==> config.mk <==
export PLATFORM = ihp-sg13g2
export DESIGN_NAME = hls_run_sequencer
export DESIGN_NICKNAME = d
export VERILOG_FILES = /design/src/rtl/hls_run_sequencer.sv
export SDC_FILE = /design/constraint.sdc
export NUM_CORES = 1
export LEC_CHECK = 0
export ABC_AREA = 0
export ABC_CLOCK_PERIOD_IN_PS = 3810
export BUFFER_PORTS_ARGS = -buffer_cell sg13g2_buf_2
export CAP_MARGIN = 5
export CORE_ASPECT_RATIO = 0.6
export CORE_MARGIN = 17
export CORE_UTILIZATION = 47
export CTS_CLUSTER_DIAMETER = 30
export DETAILED_ROUTE_END_ITERATION = 10
export GPL_TIMING_DRIVEN = 0
export PLACE_DENSITY = 0.77
export SLEW_MARGIN = 30
export SYNTH_ARGS = -nofsm -noshare
export SYNTH_HDL_FRONTEND = slang
export SYNTH_SLANG_ARGS = --single-unit
==> constraint.sdc <==
create_clock -name clock -period 3.81 [get_ports clock]
set_input_delay 0.762 -clock clock [delete_from_list [all_inputs] [get_ports clock]]
set_output_delay 0.762 -clock clock [all_outputs]
set_load 0.02 [all_outputs]
==> src/rtl/hls_run_sequencer.sv <==
// Sequences one accelerator run: stream words into slave RAM, pulse start, time the run, read results back out.
// Writes are combinational with ld_valid; result words wait in RD_OUT until rd_ready, and no command is taken until REPORT.
module hls_run_sequencer #(
  parameter int DATA_W  = 64,
  parameter int ADDR_W  = 9,
  parameter int CNT_W   = 32,
  parameter int TIMEOUT = 200000000
) (
  input  logic              clock,
  input  logic              reset,
  input  logic              cmd_valid,
  output logic              cmd_ready,
  input  logic [ADDR_W-1:0] cmd_ld_base,
  input  logic [7:0]        cmd_ld_words,
  input  logic [ADDR_W-1:0] cmd_rd_base,
  input  logic [7:0]        cmd_rd_words,
  input  logic              ld_valid,
  output logic              ld_ready,
  input  logic [DATA_W-1:0] ld_data,
  output logic              acc_start,
  input  logic              acc_done,
  output logic              S_oe_ram,
  output logic              S_we_ram,
  output logic [ADDR_W-1:0] S_addr_ram,
  output logic [DATA_W-1:0] S_Wdata_ram,
  output logic [6:0]        S_data_ram_size,
  input  logic [DATA_W-1:0] Sout_Rdata_ram,
  input  logic              Sout_DataRdy,
  output logic              rd_valid,
  input  logic              rd_ready,
  output logic [DATA_W-1:0] rd_data,
  output logic              busy,
  output logic              status_valid,
  output logic [CNT_W-1:0]  run_cycles,
  output logic              timeout_flag
);

  localparam int BYTES = DATA_W / 8;

  typedef enum logic [2:0] {
    IDLE, LOAD, START, RUN, RD_REQ, RD_WAIT, RD_OUT, REPORT
  } state_t;

  state_t             state;
  logic [ADDR_W-1:0]  ld_base_q;
  logic [ADDR_W-1:0]  rd_base_q;
  logic [7:0]         ld_words_q;
  logic [7:0]         rd_words_q;
  logic [7:0]         idx;
  logic [CNT_W-1:0]   counter;
  logic [ADDR_W-1:0]  ld_addr;
  logic [ADDR_W-1:0]  rd_addr;

  // Byte addresses wrap naturally at 2^ADDR_W through truncation.
  assign ld_addr = ld_base_q + ADDR_W'(32'(idx) * BYTES);
  assign rd_addr = rd_base_q + ADDR_W'(32'(idx) * BYTES);

  assign cmd_ready       = (state == IDLE);
  assign ld_ready        = (state == LOAD);
  assign acc_start       = (state == START);
  assign rd_valid        = (state == RD_OUT);
  assign status_valid    = (state == REPORT);
  assign busy            = (state != IDLE);
  assign S_we_ram        = (state == LOAD) && ld_valid;
  assign S_oe_ram        = (state == RD_REQ);
  assign S_Wdata_ram     = S_we_ram ? ld_data : '0;
  assign S_addr_ram      = S_we_ram ? ld_addr : (S_oe_ram ? rd_addr : '0);
  assign S_data_ram_size = (S_we_ram || S_oe_ram) ? 7'(DATA_W) : 7'd0;

  always_ff @(posedge clock or posedge reset) begin
    if (reset) begin
      state        <= IDLE;
      ld_base_q    <= '0;
      rd_base_q    <= '0;
      ld_words_q   <= '0;
      rd_words_q   <= '0;
      idx          <= '0;
      counter      <= '0;
      rd_data      <= '0;
      run_cycles   <= '0;
      timeout_flag <= 1'b0;
    end else begin
      case (state)
        IDLE: begin
          if (cmd_valid) begin
            ld_base_q    <= cmd_ld_base;
            rd_base_q    <= cmd_rd_base;
            ld_words_q   <= cmd_ld_words;
            rd_words_q   <= cmd_rd_words;
            idx          <= '0;
            timeout_flag <= 1'b0;
            state        <= (cmd_ld_words != 8'd0) ? LOAD : START;
          end
        end
        LOAD: begin
          if (ld_valid) begin
            idx <= idx + 8'd1;
            if (idx == ld_words_q - 8'd1) state <= START;
          end
        end
        START: begin
          counter <= CNT_W'(1);
          state   <= RUN;
        end
        RUN: begin
          // A done arriving on the limit cycle still counts as a normal finish.
          if (acc_done) begin
            run_cycles <= counter;
            idx        <= '0;
            state      <= (rd_words_q != 8'd0) ? RD_REQ : REPORT;
          end else if (counter == CNT_W'(TIMEOUT)) begin
            timeout_flag <= 1'b1;
            run_cycles   <= CNT_W'(TIMEOUT);
            state        <= REPORT;
          end else if (counter != {CNT_W{1'b1}}) begin
            counter <= counter + CNT_W'(1);
          end
        end
        RD_REQ: state <= RD_WAIT;
        RD_WAIT: begin
          if (Sout_DataRdy) begin
            rd_data <= Sout_Rdata_ram;
            state   <= RD_OUT;
          end
        end
        RD_OUT: begin
          if (rd_ready) begin
            idx   <= idx + 8'd1;
            state <= (idx == rd_words_q - 8'd1) ? REPORT : RD_REQ;
          end
        end
        REPORT: state <= IDLE;
        default: state <= IDLE;
      endcase
    end
  end

endmodule

==> metrics.txt, run 1 <==
# TYPE chip_impl_metric gauge
chip_impl_metric{name="first_global_vias",unit=""} 8631
chip_impl_info{name="layout_commonest_cell",value="buf_2"} 1
chip_impl_metric{name="finalSetupTns",unit="ns"} 0
chip_impl_metric{name="clkSinkCount",unit=""} 174
chip_impl_info{name="critical-path-slowest-cell",value="nor2b_1"} 1
chip_impl_metric{name="grt_pass1_wl",unit="mm"} 64.3
chip_impl_info{name="crit_path_end_kind",value="output port"} 1
chip_impl_metric{name="mappedNetlistArea",unit="mm²"} 0.0165
chip_impl_metric{name="placementRows",unit=""} 37
chip_impl_info{name="hp-start",value="run_cycles[24]$_DFFE_PP0P_"} 1
chip_impl_metric{name="final-hold-violation-count",unit=""} 0
chip_impl_info{name="worst-setup-path-type",value="reg -> out"} 1
chip_impl_info{name="cts_tree",value="done"} 1
chip_impl_info{name="worstReg2RegEnd",value="counter[3]$_DFFE_PP0P_"} 1
chip_impl_metric{name="drv.max_cap_violation_count",unit=""} 0
chip_impl_info{name="timing.rr.start",value="state[1]$_DFFE_PP0P_"} 1
chip_impl_metric{name="die-area",unit="mm²"} 0.0494
chip_impl_metric{name="clock_tree.buffer_depth",unit=""} 3
chip_impl_metric{name="measured_slew_at_the_worst_slew_check_pin",unit="ns"} 0.347
chip_impl_metric{name="finish.instance_area",unit="mm²"} 0.0218
chip_impl_metric{name="placement.io_buffers",unit=""} 347
chip_impl_metric{name="grtUsageTotal",unit="%"} 11.4
chip_impl_metric{name="floorplan.core_area",unit="mm²"} 0.0338
chip_impl_metric{name="remaining_drc_errors",unit=""} 0
chip_impl_metric{name="finalSetupViolations",unit=""} 0
chip_impl_metric{name="cp_slowest_stage_delay",unit="ns"} 0.19
chip_impl_metric{name="yosysWarningCount",unit=""} 1
chip_impl_metric{name="share_of_the_yosys_chip_area_belonging_to_registers",unit="%"} 51.7
chip_impl_metric{name="yosys_register_bits",unit=""} 174
chip_impl_metric{name="comb_power_share",unit="%"} 30.5
chip_impl_metric{name="tritoncts.num_buffers",unit=""} 49
chip_impl_metric{name="setup.reg_to_reg.worst_slack",unit="ns"} 1.59
chip_impl_info{name="cp_common_cell",value="buf_2"} 1
chip_impl_metric{name="overflow",unit=""} 0
chip_impl_metric{name="power_frac_seq",unit="%"} 45.6
chip_impl_metric{name="switching_share",unit="%"} 27.4
chip_impl_metric{name="maxClockFrequency",unit="MHz"} 317
chip_impl_info{name="run_status",value="finished, violations left"} 1
chip_impl_metric{name="net-switching-power",unit="mW"} 2.15
chip_impl_info{name="failed_checks",value="fanout limit"} 1
chip_impl_metric{name="cts_setup_buffers",unit=""} 0
chip_impl_metric{name="vdd.ir_drop.worst",unit="V"} 0.00503
chip_impl_metric{name="post_route_cells_drive_above_1_share",unit="%"} 32.0
chip_impl_metric{name="yosys.cell_types.count",unit=""} 33
chip_impl_metric{name="tap_cells",unit=""} 0
chip_impl_metric{name="power_report.internal_total",unit="mW"} 5.70
chip_impl_metric{name="arrival",unit="ns"} 2.39
chip_impl_metric{name="clock_power_share",unit="%"} 23.9
chip_impl_metric{name="globalplace.congestion",unit=""} 0.586
chip_impl_metric{name="drt.antenna.violating_nets",unit=""} 0
chip_impl_metric{name="finalNetCount",unit=""} 1564
chip_impl_metric{name="cts.hold.buffers_added",unit=""} 0
chip_impl_metric{name="report.final.slew_viol_count",unit=""} 0
chip_impl_metric{name="slew-limit-headroom",unit="%"} 86.1
chip_impl_info{name="commonest_cells_after_routing_fill_and_taps_aside",value="367 x buf_2, 174 x dfrbpq_1, 127 x buf_1, 106 x mux2_1, 81 x o21ai_1"} 1
chip_impl_metric{name="wl_final",unit="mm"} 43.8
chip_impl_metric{name="routed-via-count",unit=""} 8180
chip_impl_metric{name="die_y",unit="µm"} 179
chip_impl_metric{name="hpwlAfterDp",unit="mm"} 35.8
chip_impl_metric{name="wl_per_cell",unit="µm"} 31.1
chip_impl_metric{name="starting_density",unit="%"} 48.8
chip_impl_metric{name="maximum_number_of_pins_on_one_net_before_global_route_repair",unit=""} 17
chip_impl_metric{name="timing.final.crit_period",unit="ns"} 3.15
chip_impl_metric{name="postCtsResizedCells",unit=""} 0
chip_impl_metric{name="die_width",unit="µm"} 276
chip_impl_info{name="cts.root.buffer_cell",value="buf_8"} 1
chip_impl_metric{name="placement.cell_area",unit="mm²"} 0.0202
chip_impl_metric{name="antenna_found_initial",unit=""} 0
chip_impl_metric{name="postSynthAreaPerCell",unit="µm²"} 18.0
chip_impl_metric{name="drt_pass1_iterations",unit=""} 5
chip_impl_metric{name="fanout_violations",unit=""} 1
chip_impl_metric{name="cts-htree-levels",unit=""} 5
chip_impl_metric{name="dr.first_iter.drc_count",unit=""} 400
chip_impl_metric{name="insertion_delay",unit="ns"} 0.37
chip_impl_metric{name="whs_path_depth",unit=""} 2
chip_impl_metric{name="power_per_cell_area",unit="mW/mm²"} 360
chip_impl_metric{name="via_density_per_instance",unit=""} 5.81
chip_impl_info{name="synth-main-ff-cell",value="dfrbpq_1"} 1
chip_impl_metric{name="io_pins",unit=""} 354
chip_impl_metric{name="rr_worst_depth",unit=""} 14
chip_impl_info{name="grt_setup_unrepaired",value="false"} 1
chip_impl_metric{name="clock_skew",unit="ns"} 0.0133
chip_impl_metric{name="cts.reportedPaths.clkPinSlew",unit="ns"} 0.03
chip_impl_metric{name="cp.required",unit="ns"} 3.05
chip_impl_info{name="hold_class",value="reg -> reg"} 1
chip_impl_metric{name="power.leakage",unit="nW"} 920
chip_impl_metric{name="synthToLayoutAreaGrowth",unit="%"} 32.3
chip_impl_info{name="startpoint_type",value="flop"} 1
chip_impl_metric{name="n_antenna_cell",unit=""} 0
chip_impl_metric{name="final_critical_path_share_of_the_clock_period",unit="%"} 82.7
chip_impl_info{name="hold_critical_path_endpoint",value="run_cycles[24]$_DFFE_PP0P_"} 1
chip_impl_metric{name="power",unit="mW"} 7.85
chip_impl_metric{name="post_synth_inst_count",unit=""} 914
chip_impl_info{name="cp_cell_sequence",value="buf_2 -> buf_1 -> nor2b_1 -> nand2b_1 -> inv_1 -> nand2_1 -> inv_1 -> buf_2 -> buf_1 -> buf_2 -> buf_1 -> and2_1 -> buf_2"} 1
chip_impl_metric{name="peak_fanout_along_the_critical_path",unit=""} 8
[synthesized netlist by cell type (7+ instances only)]
master / n / area (µm²)
buf_2: 20 / 181
nand4_1: 9 / 98.0
and2_1: 80 / 726
buf_1: 49 / 356
a22oi_1: 48 / 521
nor2_1: 39 / 283
buf_8: 13 / 307
a21o_1: 12 / 152
and3_1: 8 / 102
inv_1: 65 / 354
nand3_1: 26 / 236
dfrbpq_1: 174 / 8520
buf_4: 15 / 218
or2_1: 7 / 63.5
nor3_1: 13 / 118
a21oi_1: 25 / 227
nor2b_1: 12 / 109
nand2b_1: 12 / 109
xnor2_1: 24 / 348
nand2_1: 32 / 232
nor4_1: 16 / 174
mux2_1: 106 / 1920
o21ai_1: 81 / 735
[metal layers]
layer | track usage (%) | routed length (µm) | part of all wire (%)
Metal2 | 27.3 | 23000 | 53
Metal3 | 19.1 | 19900 | 45
Metal4 | 0.0633 | 769 | 1.8
Metal5 | 0 | 49 | 0.11
[critical path: cells and delay by family, from the launching register on]
kind	cells	cell delay (ns)
simple gates	4	0.69
buf+inv	9	1.16
flops	1	0.17
[power groups by stage]
stage          registers, mW  clock network (mW)  logic (mW)
5_1_grt                 3.63                1.97        2.58
3_5_place_dp            3.59                   0        2.39
3_3_place_gp            3.59                   0        2.25
4_1_cts                 3.58                1.89        2.39
2_1_floorplan           3.78                   0        1.28
6_report                3.58                1.87        2.39
[state kept, by name, indices dropped and copies added, names as in the netlist]
signal	cells
ld_words_q	8
ld_base_q	9
idx	8
rd_data	64
timeout_flag	1
rd_base_q	9
state	3
run_cycles	32
counter	32
rd_words_q	8
[how the worst max path moves through the flow]
stage,from,endpoint,depth (start not counted)
final,state[0]$_DFFE_PP0P_,S_Wdata_ram[1],13
after floorplan,reset,counter[0]$_DFFE_PP0P_,1
after detailed placement,state[0]$_DFFE_PP0P_,S_Wdata_ram[1],13
after global placement,reset,run_cycles[8]$_DFFE_PP0P_,2
after CTS,state[0]$_DFFE_PP0P_,S_Wdata_ram[1],13
after global routing,state[0]$_DFFE_PP0P_,S_addr_ram[1],14
[logic make-up (layout without fill, tap and decap cells)]
family / count (synthesis) / in the layout / share of synthesized area, %
buffers and inverters: 162 / 650 / 8.58
muxes: 106 / 106 / 11.7
and+or+nand+nor: 271 / 271 / 15.1
xor gates and xnor gates: 30 / 30 / 2.64
AOI/OAI and AO/OA: 170 / 170 / 10.3
other: 1 / 6 / 0.0440
DFF: 174 / 174 / 51.7
[through the flow]
stage / instances / hold slack, ns / utilization, % / setup slack [ns]
6_report: 1407 / 0.285 / 64.6 / 0.660
5_1_grt: 1407 / 0.297 / 64.6 / 0.436
4_1_cts: 1406 / 0.288 / 64.6 / 0.671
3_5_place_dp: 1343 / 0.278 / 59.9 / 1.08
3_3_place_gp: 1266 / 0.273 / 58.3 / 0.644
2_1_floorplan: 919 / 0.278 / - / 1.34
[area by class of cell]
type	count	area [µm²]
Sequential cell	174	8520
Timing Repair Buffer	425	3710
Multi-Input combinational cell	577	6540
Fill cell	1661	11900
Buffer	97	1060
Inverter	65	356
Clock inverter	14	76.2
Tie cell	6	43.5
Clock buffer	49	1500
(Power assumes the default switching activity.)
==> run 2: changes to the inputs <==
- ABC_CLOCK_PERIOD_IN_PS: 3810 -> 3300
- CORE_UTILIZATION: 47 -> 52
- PLACE_DENSITY: 0.77 -> 0.81
- clock period: 3.81 -> 3.3 ns (I/O delays scaled with it)
==> run 2 against run 1 <==
Non-clock buffer count stayed put; worst setup slack worse by 0.35 ns; count of clock-buffer cells in the layout unchanged; die area fell by 8.1%; combinational power rose by 16%; critical path depth increased by 1; first-iteration DRC count rose by 32%; sequential power rose by 16%; the flow still finishes with violations (fanout limit).
==> metrics.txt, run 2 (same netlist as run 1, synthesis figures left out) <==
# TYPE chip_impl_metric gauge
chip_impl_metric{name="final_critical_path_share_of_the_clock_period",unit="%"} 90.7
chip_impl_metric{name="die_width",unit="µm"} 264
chip_impl_metric{name="cts.hold.buffers_added",unit=""} 0
chip_impl_metric{name="overflow",unit=""} 0
chip_impl_metric{name="io_pins",unit=""} 354
chip_impl_metric{name="worst-path-buf-inv",unit=""} 10
chip_impl_metric{name="tritoncts.num_buffers",unit=""} 49
chip_impl_metric{name="routed-via-count",unit=""} 8269
chip_impl_metric{name="cp.required",unit="ns"} 2.64
chip_impl_info{name="critPathTopFamily",value="buffers and inverters"} 1
chip_impl_info{name="hp-start",value="run_cycles[9]$_DFFE_PP0P_"} 1
chip_impl_metric{name="insertion_delay",unit="ns"} 0.36
chip_impl_info{name="hold_class",value="reg -> reg"} 1
chip_impl_metric{name="drv.max_cap_violation_count",unit=""} 0
chip_impl_metric{name="largest_register_ff_count",unit=""} 64
chip_impl_info{name="grt_setup_unrepaired",value="false"} 1
chip_impl_metric{name="globalplace.congestion",unit=""} 0.568
chip_impl_metric{name="timing.final.crit_period",unit="ns"} 2.99
chip_impl_metric{name="hpwlAfterDp",unit="mm"} 35.8
chip_impl_metric{name="fanout_violations",unit=""} 1
chip_impl_metric{name="wl_per_cell",unit="µm"} 31.2
chip_impl_info{name="largest_register",value="rd_data"} 1
chip_impl_metric{name="final-hold-violation-count",unit=""} 0
chip_impl_info{name="cts.root.buffer_cell",value="buf_8"} 1
chip_impl_metric{name="grtUsageTotal",unit="%"} 12.4
chip_impl_metric{name="synthToLayoutAreaGrowth",unit="%"} 32.3
chip_impl_metric{name="cts_setup_buffers",unit=""} 0
chip_impl_info{name="crit_path_end_kind",value="output port"} 1
chip_impl_metric{name="drt.antenna.violating_nets",unit=""} 0
chip_impl_info{name="startpoint_type",value="flop"} 1
chip_impl_info{name="hold_critical_path_endpoint",value="run_cycles[9]$_DFFE_PP0P_"} 1
chip_impl_metric{name="clock_tree.buffer_depth",unit=""} 3
chip_impl_metric{name="post_route_cells_drive_above_1_share",unit="%"} 32.0
chip_impl_metric{name="report.final.slew_viol_count",unit=""} 0
chip_impl_metric{name="remaining_drc_errors",unit=""} 0
chip_impl_metric{name="antenna_found_initial",unit=""} 0
chip_impl_metric{name="power.leakage",unit="nW"} 714
chip_impl_metric{name="cts-htree-levels",unit=""} 5
chip_impl_metric{name="clock_skew",unit="ns"} 0.00702
chip_impl_metric{name="placementRows",unit=""} 35
chip_impl_metric{name="wl_final",unit="mm"} 43.9
chip_impl_metric{name="whs_path_depth",unit=""} 2
chip_impl_metric{name="maximum_number_of_pins_on_one_net_before_global_route_repair",unit=""} 17
chip_impl_metric{name="rr_worst_depth",unit=""} 14
chip_impl_info{name="layout_commonest_cell",value="buf_2"} 1
chip_impl_info{name="cts_tree",value="done"} 1
chip_impl_metric{name="floorplan.core_area",unit="mm²"} 0.0304
chip_impl_metric{name="finalSetupTns",unit="ns"} 0
chip_impl_metric{name="fill_cells",unit=""} 1353
chip_impl_metric{name="n_antenna_cell",unit=""} 0
chip_impl_info{name="cp_cell_sequence",value="buf_2 -> buf_1 -> nor2b_1 -> nand2b_1 -> inv_1 -> nand2_1 -> inv_1 -> buf_2 -> buf_1 -> buf_2 -> buf_1 -> a22oi_1 -> inv_1 -> buf_2"} 1
chip_impl_info{name="critical-path-slowest-cell",value="buf_1"} 1
chip_impl_metric{name="setup.reg_to_reg.worst_slack",unit="ns"} 1.07
chip_impl_metric{name="drt_pass1_iterations",unit=""} 4
chip_impl_metric{name="starting_density",unit="%"} 54.3
chip_impl_metric{name="power",unit="mW"} 9.07
chip_impl_metric{name="placement.setup.worst_slack",unit="ns"} 0.698
chip_impl_info{name="commonest_cells_after_routing_fill_and_taps_aside",value="367 x buf_2, 174 x dfrbpq_1, 127 x buf_1, 106 x mux2_1, 81 x o21ai_1"} 1
chip_impl_metric{name="die_y",unit="µm"} 172
chip_impl_info{name="failed_checks",value="fanout limit"} 1
chip_impl_metric{name="placement.io_buffers",unit=""} 347
chip_impl_metric{name="finalSetupViolations",unit=""} 0
chip_impl_metric{name="finalNetCount",unit=""} 1564
chip_impl_metric{name="worst_slack",unit="ns"} 0.308
chip_impl_metric{name="cts.reportedPaths.clkPinSlew",unit="ns"} 0.03
chip_impl_metric{name="power_per_cell_area",unit="mW/mm²"} 415
chip_impl_metric{name="die-area",unit="mm²"} 0.0454
chip_impl_metric{name="clkSinkCount",unit=""} 174
chip_impl_metric{name="arrival",unit="ns"} 2.33
chip_impl_metric{name="maxClockFrequency",unit="MHz"} 334
chip_impl_info{name="cp_common_cell",value="buf_2"} 1
chip_impl_info{name="worst-setup-path-type",value="reg -> out"} 1
chip_impl_info{name="run_status",value="finished, violations left"} 1
chip_impl_metric{name="multi_input_area",unit="mm²"} 0.00654
chip_impl_metric{name="postCtsResizedCells",unit=""} 0
chip_impl_metric{name="slew-limit-headroom",unit="%"} 85.4
chip_impl_info{name="biggestRegsByFlops",value="rd_data x64, counter x32, run_cycles x32"} 1
chip_impl_metric{name="fin_hold_ws",unit="ns"} 0.284
chip_impl_metric{name="dr.first_iter.drc_count",unit=""} 528
chip_impl_metric{name="first_global_vias",unit=""} 8614
chip_impl_info{name="worstReg2RegEnd",value="counter[3]$_DFFE_PP0P_"} 1
chip_impl_metric{name="measured_slew_at_the_worst_slew_check_pin",unit="ns"} 0.365
chip_impl_metric{name="tap_cells",unit=""} 0
chip_impl_metric{name="peak_fanout_along_the_critical_path",unit=""} 8
chip_impl_metric{name="cp_slowest_stage_delay",unit="ns"} 0.19
chip_impl_info{name="timing.rr.start",value="state[1]$_DFFE_PP0P_"} 1
chip_impl_metric{name="grt_pass1_wl",unit="mm"} 64.6
chip_impl_metric{name="vdd.ir_drop.worst",unit="V"} 0.00401
chip_impl_metric{name="via_density_per_instance",unit=""} 5.88
chip_impl_metric{name="regArea",unit="mm²"} 0.00852
[run 2: cell counts in the layout (fill, tap and decap cells not counted)]
Identical to the previous run, type by type.
[run 2: worst max path at each step]
stage                              start                      end  slack (ns)  cells after the start
detailed placement  state[0]$_DFFE_PP0P_            S_addr_ram[2]        0.70                     14
CTS                 state[0]$_DFFE_PP0P_            S_addr_ram[2]        0.29                     14
finish              state[0]$_DFFE_PP0P_            S_addr_ram[4]        0.31                     14
global placement                   reset  rd_data[15]$_DFFE_PP0P_        0.24                      2
global route        state[0]$_DFFE_PP0P_            S_addr_ram[1]        0.02                     14
floorplan                          reset   counter[0]$_DFFE_PP0P_        0.93                      1
[run 2: power by group]
part / switching [mW] / internal, mW
Clock: 0.695 / 1.45
Combinational: 1.51 / 1.28
Sequential: 0.285 / 3.85
Total: 2.49 / 6.58
[run 2: area by class of cell]
| class | instances | share of cell area [%] |
|---|---|---|
| inverters | 65 | 1.63 |
| clock buffers | 49 | 6.89 |
| tie cells | 6 | 0.200 |
| flip-flops and latches | 174 | 39.1 |
| clock inverters | 14 | 0.349 |
| repair buffers | 425 | 17.0 |
| multi-input cells | 577 | 30.0 |
| plain buffers | 97 | 4.86 |
[run 2: worst min-delay path, delay by kind of cell (launching register included)]
family,cells,cell delay (ns)
AOI/OAI and AO/OA,1,0.04
buffers and inverters,1,0.03
DFF,1,0.17
[run 2: routing by layer]
metal	track usage, %	wire length, µm	up-vias
Metal1	-	-	4214
Metal4	0.117	1080	2
Metal5	0	19	-
Metal3	20.3	19700	202
Metal2	30.2	23100	3851
[run 2: metrics by stage]
stage,util (%),cells,area (µm²)
final,71.9,1407,21800
after global routing,71.9,1407,21800
after CTS,71.9,1407,21800
after detailed placement,66.7,1344,20200
after global placement,64.8,1266,19700
after floorplan,-,919,16500
==> run 3: changes to the inputs <==
- CORE_UTILIZATION: 52 -> 35
- PLACE_DENSITY: 0.81 -> 0.57
==> run 3 against run 2 <==
The run still ends with fanout limit unresolved; fmax grew 1.9%; worst setup slack better by 0.057 ns; cell count hardly changed; non-clock buffer count grew 1; flip-flop and latch count stayed put; clock skew is 0.00053 ns lower; utilization fell by 22 points; critical path type unchanged; count of clock-buffer cells in the layout unchanged; design area rose by 3.3%; via count decreased by 2.9%; sequential power hardly changed; critical path depth decreased by 1.
==> metrics.txt, run 3 (same netlist as run 1, synthesis figures left out) <==
# TYPE chip_impl_metric gauge
chip_impl_metric{name="slew-limit-headroom",unit="%"} 82.5
chip_impl_metric{name="wl_final",unit="mm"} 46.3
chip_impl_info{name="worstReg2RegEnd",value="counter[13]$_DFFE_PP0P_"} 1
chip_impl_metric{name="measured_slew_at_the_worst_slew_check_pin",unit="ns"} 0.440
chip_impl_info{name="layout_commonest_cell",value="buf_2"} 1
chip_impl_metric{name="grt_pass1_wl",unit="mm"} 67.6
chip_impl_info{name="crit_path_end_kind",value="output port"} 1
chip_impl_info{name="crit_path_start",value="state[0]$_DFFE_PP0P_"} 1
chip_impl_metric{name="finalNetCount",unit=""} 1565
chip_impl_metric{name="peak_fanout_along_the_critical_path",unit=""} 8
chip_impl_metric{name="cts.hold.buffers_added",unit=""} 0
chip_impl_metric{name="post_route_cells_drive_above_1_share",unit="%"} 32.0
chip_impl_metric{name="dr.first_iter.drc_count",unit=""} 311
chip_impl_metric{name="tritoncts.num_buffers",unit=""} 49
chip_impl_info{name="hold_critical_path_endpoint",value="run_cycles[9]$_DFFE_PP0P_"} 1
chip_impl_metric{name="postCtsResizedCells",unit=""} 0
chip_impl_metric{name="cts-htree-levels",unit=""} 5
chip_impl_metric{name="cp.required",unit="ns"} 2.64
chip_impl_metric{name="die_y",unit="µm"} 202
chip_impl_info{name="largest_register",value="rd_data"} 1
chip_impl_metric{name="setup.reg_to_reg.worst_slack",unit="ns"} 1.00
chip_impl_metric{name="report.final.slew_viol_count",unit=""} 0
chip_impl_metric{name="power",unit="mW"} 9.90
chip_impl_metric{name="n_antenna_cell",unit=""} 0
chip_impl_metric{name="final-hold-violation-count",unit=""} 0
chip_impl_metric{name="wl_metal4",unit="µm"} 390
chip_impl_metric{name="rr_worst_depth",unit=""} 14
chip_impl_metric{name="drt.antenna.violating_nets",unit=""} 0
chip_impl_metric{name="globalplace.congestion",unit=""} 0.566
chip_impl_info{name="run_status",value="finished, violations left"} 1
chip_impl_info{name="worst-setup-path-type",value="reg -> out"} 1
chip_impl_metric{name="antenna_found_initial",unit=""} 0
chip_impl_metric{name="vdd.ir_drop.worst",unit="V"} 0.00520
chip_impl_metric{name="drv.max_cap_violation_count",unit=""} 0
chip_impl_metric{name="final_critical_path_share_of_the_clock_period",unit="%"} 89.0
chip_impl_metric{name="floorplan.core_area",unit="mm²"} 0.0455
chip_impl_metric{name="power_per_cell_area",unit="mW/mm²"} 439
chip_impl_metric{name="first_global_vias",unit=""} 8704
chip_impl_metric{name="hpwlAfterDp",unit="mm"} 38.2
chip_impl_metric{name="finalSetupViolations",unit=""} 0
chip_impl_metric{name="cts_setup_buffers",unit=""} 0
chip_impl_info{name="cts.root.buffer_cell",value="buf_16"} 1
chip_impl_info{name="hold_class",value="reg -> reg"} 1
chip_impl_metric{name="clkSinkCount",unit=""} 174
chip_impl_metric{name="routed-via-count",unit=""} 8026
chip_impl_info{name="startpoint_type",value="flop"} 1
chip_impl_metric{name="maximum_number_of_pins_on_one_net_before_global_route_repair",unit=""} 17
chip_impl_metric{name="die_width",unit="µm"} 314
chip_impl_metric{name="synthToLayoutAreaGrowth",unit="%"} 36.7
chip_impl_metric{name="cts.reportedPaths.clkPinSlew",unit="ns"} 0.02
chip_impl_metric{name="insertion_delay",unit="ns"} 0.29
chip_impl_info{name="hp-start",value="run_cycles[9]$_DFFE_PP0P_"} 1
chip_impl_info{name="biggestRegsByFlops",value="rd_data x64, counter x32, run_cycles x32"} 1
chip_impl_info{name="failed_checks",value="fanout limit"} 1
chip_impl_metric{name="remaining_drc_errors",unit=""} 0
chip_impl_metric{name="power.leakage",unit="nW"} 1610
chip_impl_info{name="commonest_cells_after_routing_fill_and_taps_aside",value="367 x buf_2, 174 x dfrbpq_1, 128 x buf_1, 106 x mux2_1, 81 x o21ai_1"} 1
chip_impl_metric{name="drt_pass1_iterations",unit=""} 4
chip_impl_metric{name="maxClockFrequency",unit="MHz"} 341
chip_impl_metric{name="io_pins",unit=""} 354
chip_impl_metric{name="grtUsageTotal",unit="%"} 9.36
chip_impl_metric{name="placementRows",unit=""} 43
chip_impl_metric{name="via_density_per_instance",unit=""} 5.70
chip_impl_metric{name="placement.io_buffers",unit=""} 347
chip_impl_metric{name="wirelength_metal2",unit="mm"} 23.0
chip_impl_metric{name="whs_path_depth",unit=""} 2
chip_impl_metric{name="wl_per_cell",unit="µm"} 32.9
chip_impl_metric{name="tap_cells",unit=""} 0
chip_impl_metric{name="largest_register_ff_count",unit=""} 64
chip_impl_metric{name="clock_skew",unit="ns"} 0.00649
chip_impl_metric{name="finish.instance_area",unit="mm²"} 0.0225
chip_impl_info{name="timing.rr.start",value="state[1]$_DFFE_PP0P_"} 1
chip_impl_metric{name="arrival",unit="ns"} 2.28
chip_impl_metric{name="starting_density",unit="%"} 36.2
chip_impl_info{name="grt_setup_unrepaired",value="false"} 1
chip_impl_metric{name="die-area",unit="mm²"} 0.0635
chip_impl_metric{name="metal3RoutedLength",unit="mm"} 22.9
chip_impl_info{name="cts_tree",value="done"} 1
chip_impl_metric{name="overflow",unit=""} 0
chip_impl_metric{name="timing.final.crit_period",unit="ns"} 2.94
chip_impl_metric{name="placement.cell_area",unit="mm²"} 0.0202
chip_impl_metric{name="fanout_violations",unit=""} 1
chip_impl_metric{name="clock_tree.buffer_depth",unit=""} 3
chip_impl_metric{name="finalSetupTns",unit="ns"} 0
[run 3: metal layers]
metal / vias up / GRT usage, % / part of all wire, %
Metal5: - / 0 / 0.0043
Metal4: 2 / 0.0199 / 0.84
Metal3: 83 / 17.3 / 49
Metal2: 3730 / 20.3 / 50
Metal1: 4211 / - / -
[run 3: critical path, stage by stage, from the launching register on]
cell and delay (ns):
dfrbpq_1 0.17, buf_2 0.07, buf_1 0.16, nor2b_1 0.19, nand2b_1 0.15, inv_1 0.11
nand2_1 0.20, inv_1 0.08, buf_2 0.10, buf_1 0.18, buf_2 0.15, buf_1 0.16
and2_1 0.15, buf_2 0.12
[run 3: power breakdown]
| group | switching (mW) | internal [mW] | total (mW) |
|---|---|---|---|
| Clock | 0.830 | 2.16 | 2.99 |
| Combinational | 1.50 | 1.28 | 2.78 |
| Sequential | 0.268 | 3.85 | 4.12 |
[run 3: final cells by class]
class | instances | area, µm²
fillers | 2602 | 22900
flip-flops and latches | 174 | 8520
multi-input cells | 577 | 6540
repair buffers | 426 | 3720
clock buffers | 49 | 2220
plain buffers | 97 | 1060
inverters | 65 | 356
clock inverters | 14 | 76.2
tie cells | 6 | 43.5
[run 3: per-stage QoR]
step	util [%]	hold slack, ns	worst slack [ns]	instances
floorplan	-	0.278	0.928	919
global placement	43.3	0.273	0.0740	1266
detailed placement	44.5	0.275	0.615	1345
CTS	49.6	0.282	0.285	1408
global route	49.6	0.299	0.113	1408
finish	49.6	0.282	0.365	1408
[run 3: worst max-delay path by stage]
stage | end | cells after the start
final | S_Wdata_ram[18] | 13
after global routing | S_addr_ram[2] | 14
after CTS | S_addr_ram[2] | 14
after detailed placement | S_addr_ram[2] | 14
after global placement | counter[11]$_DFFE_PP0P_ | 2
after floorplan | counter[0]$_DFFE_PP0P_ | 1
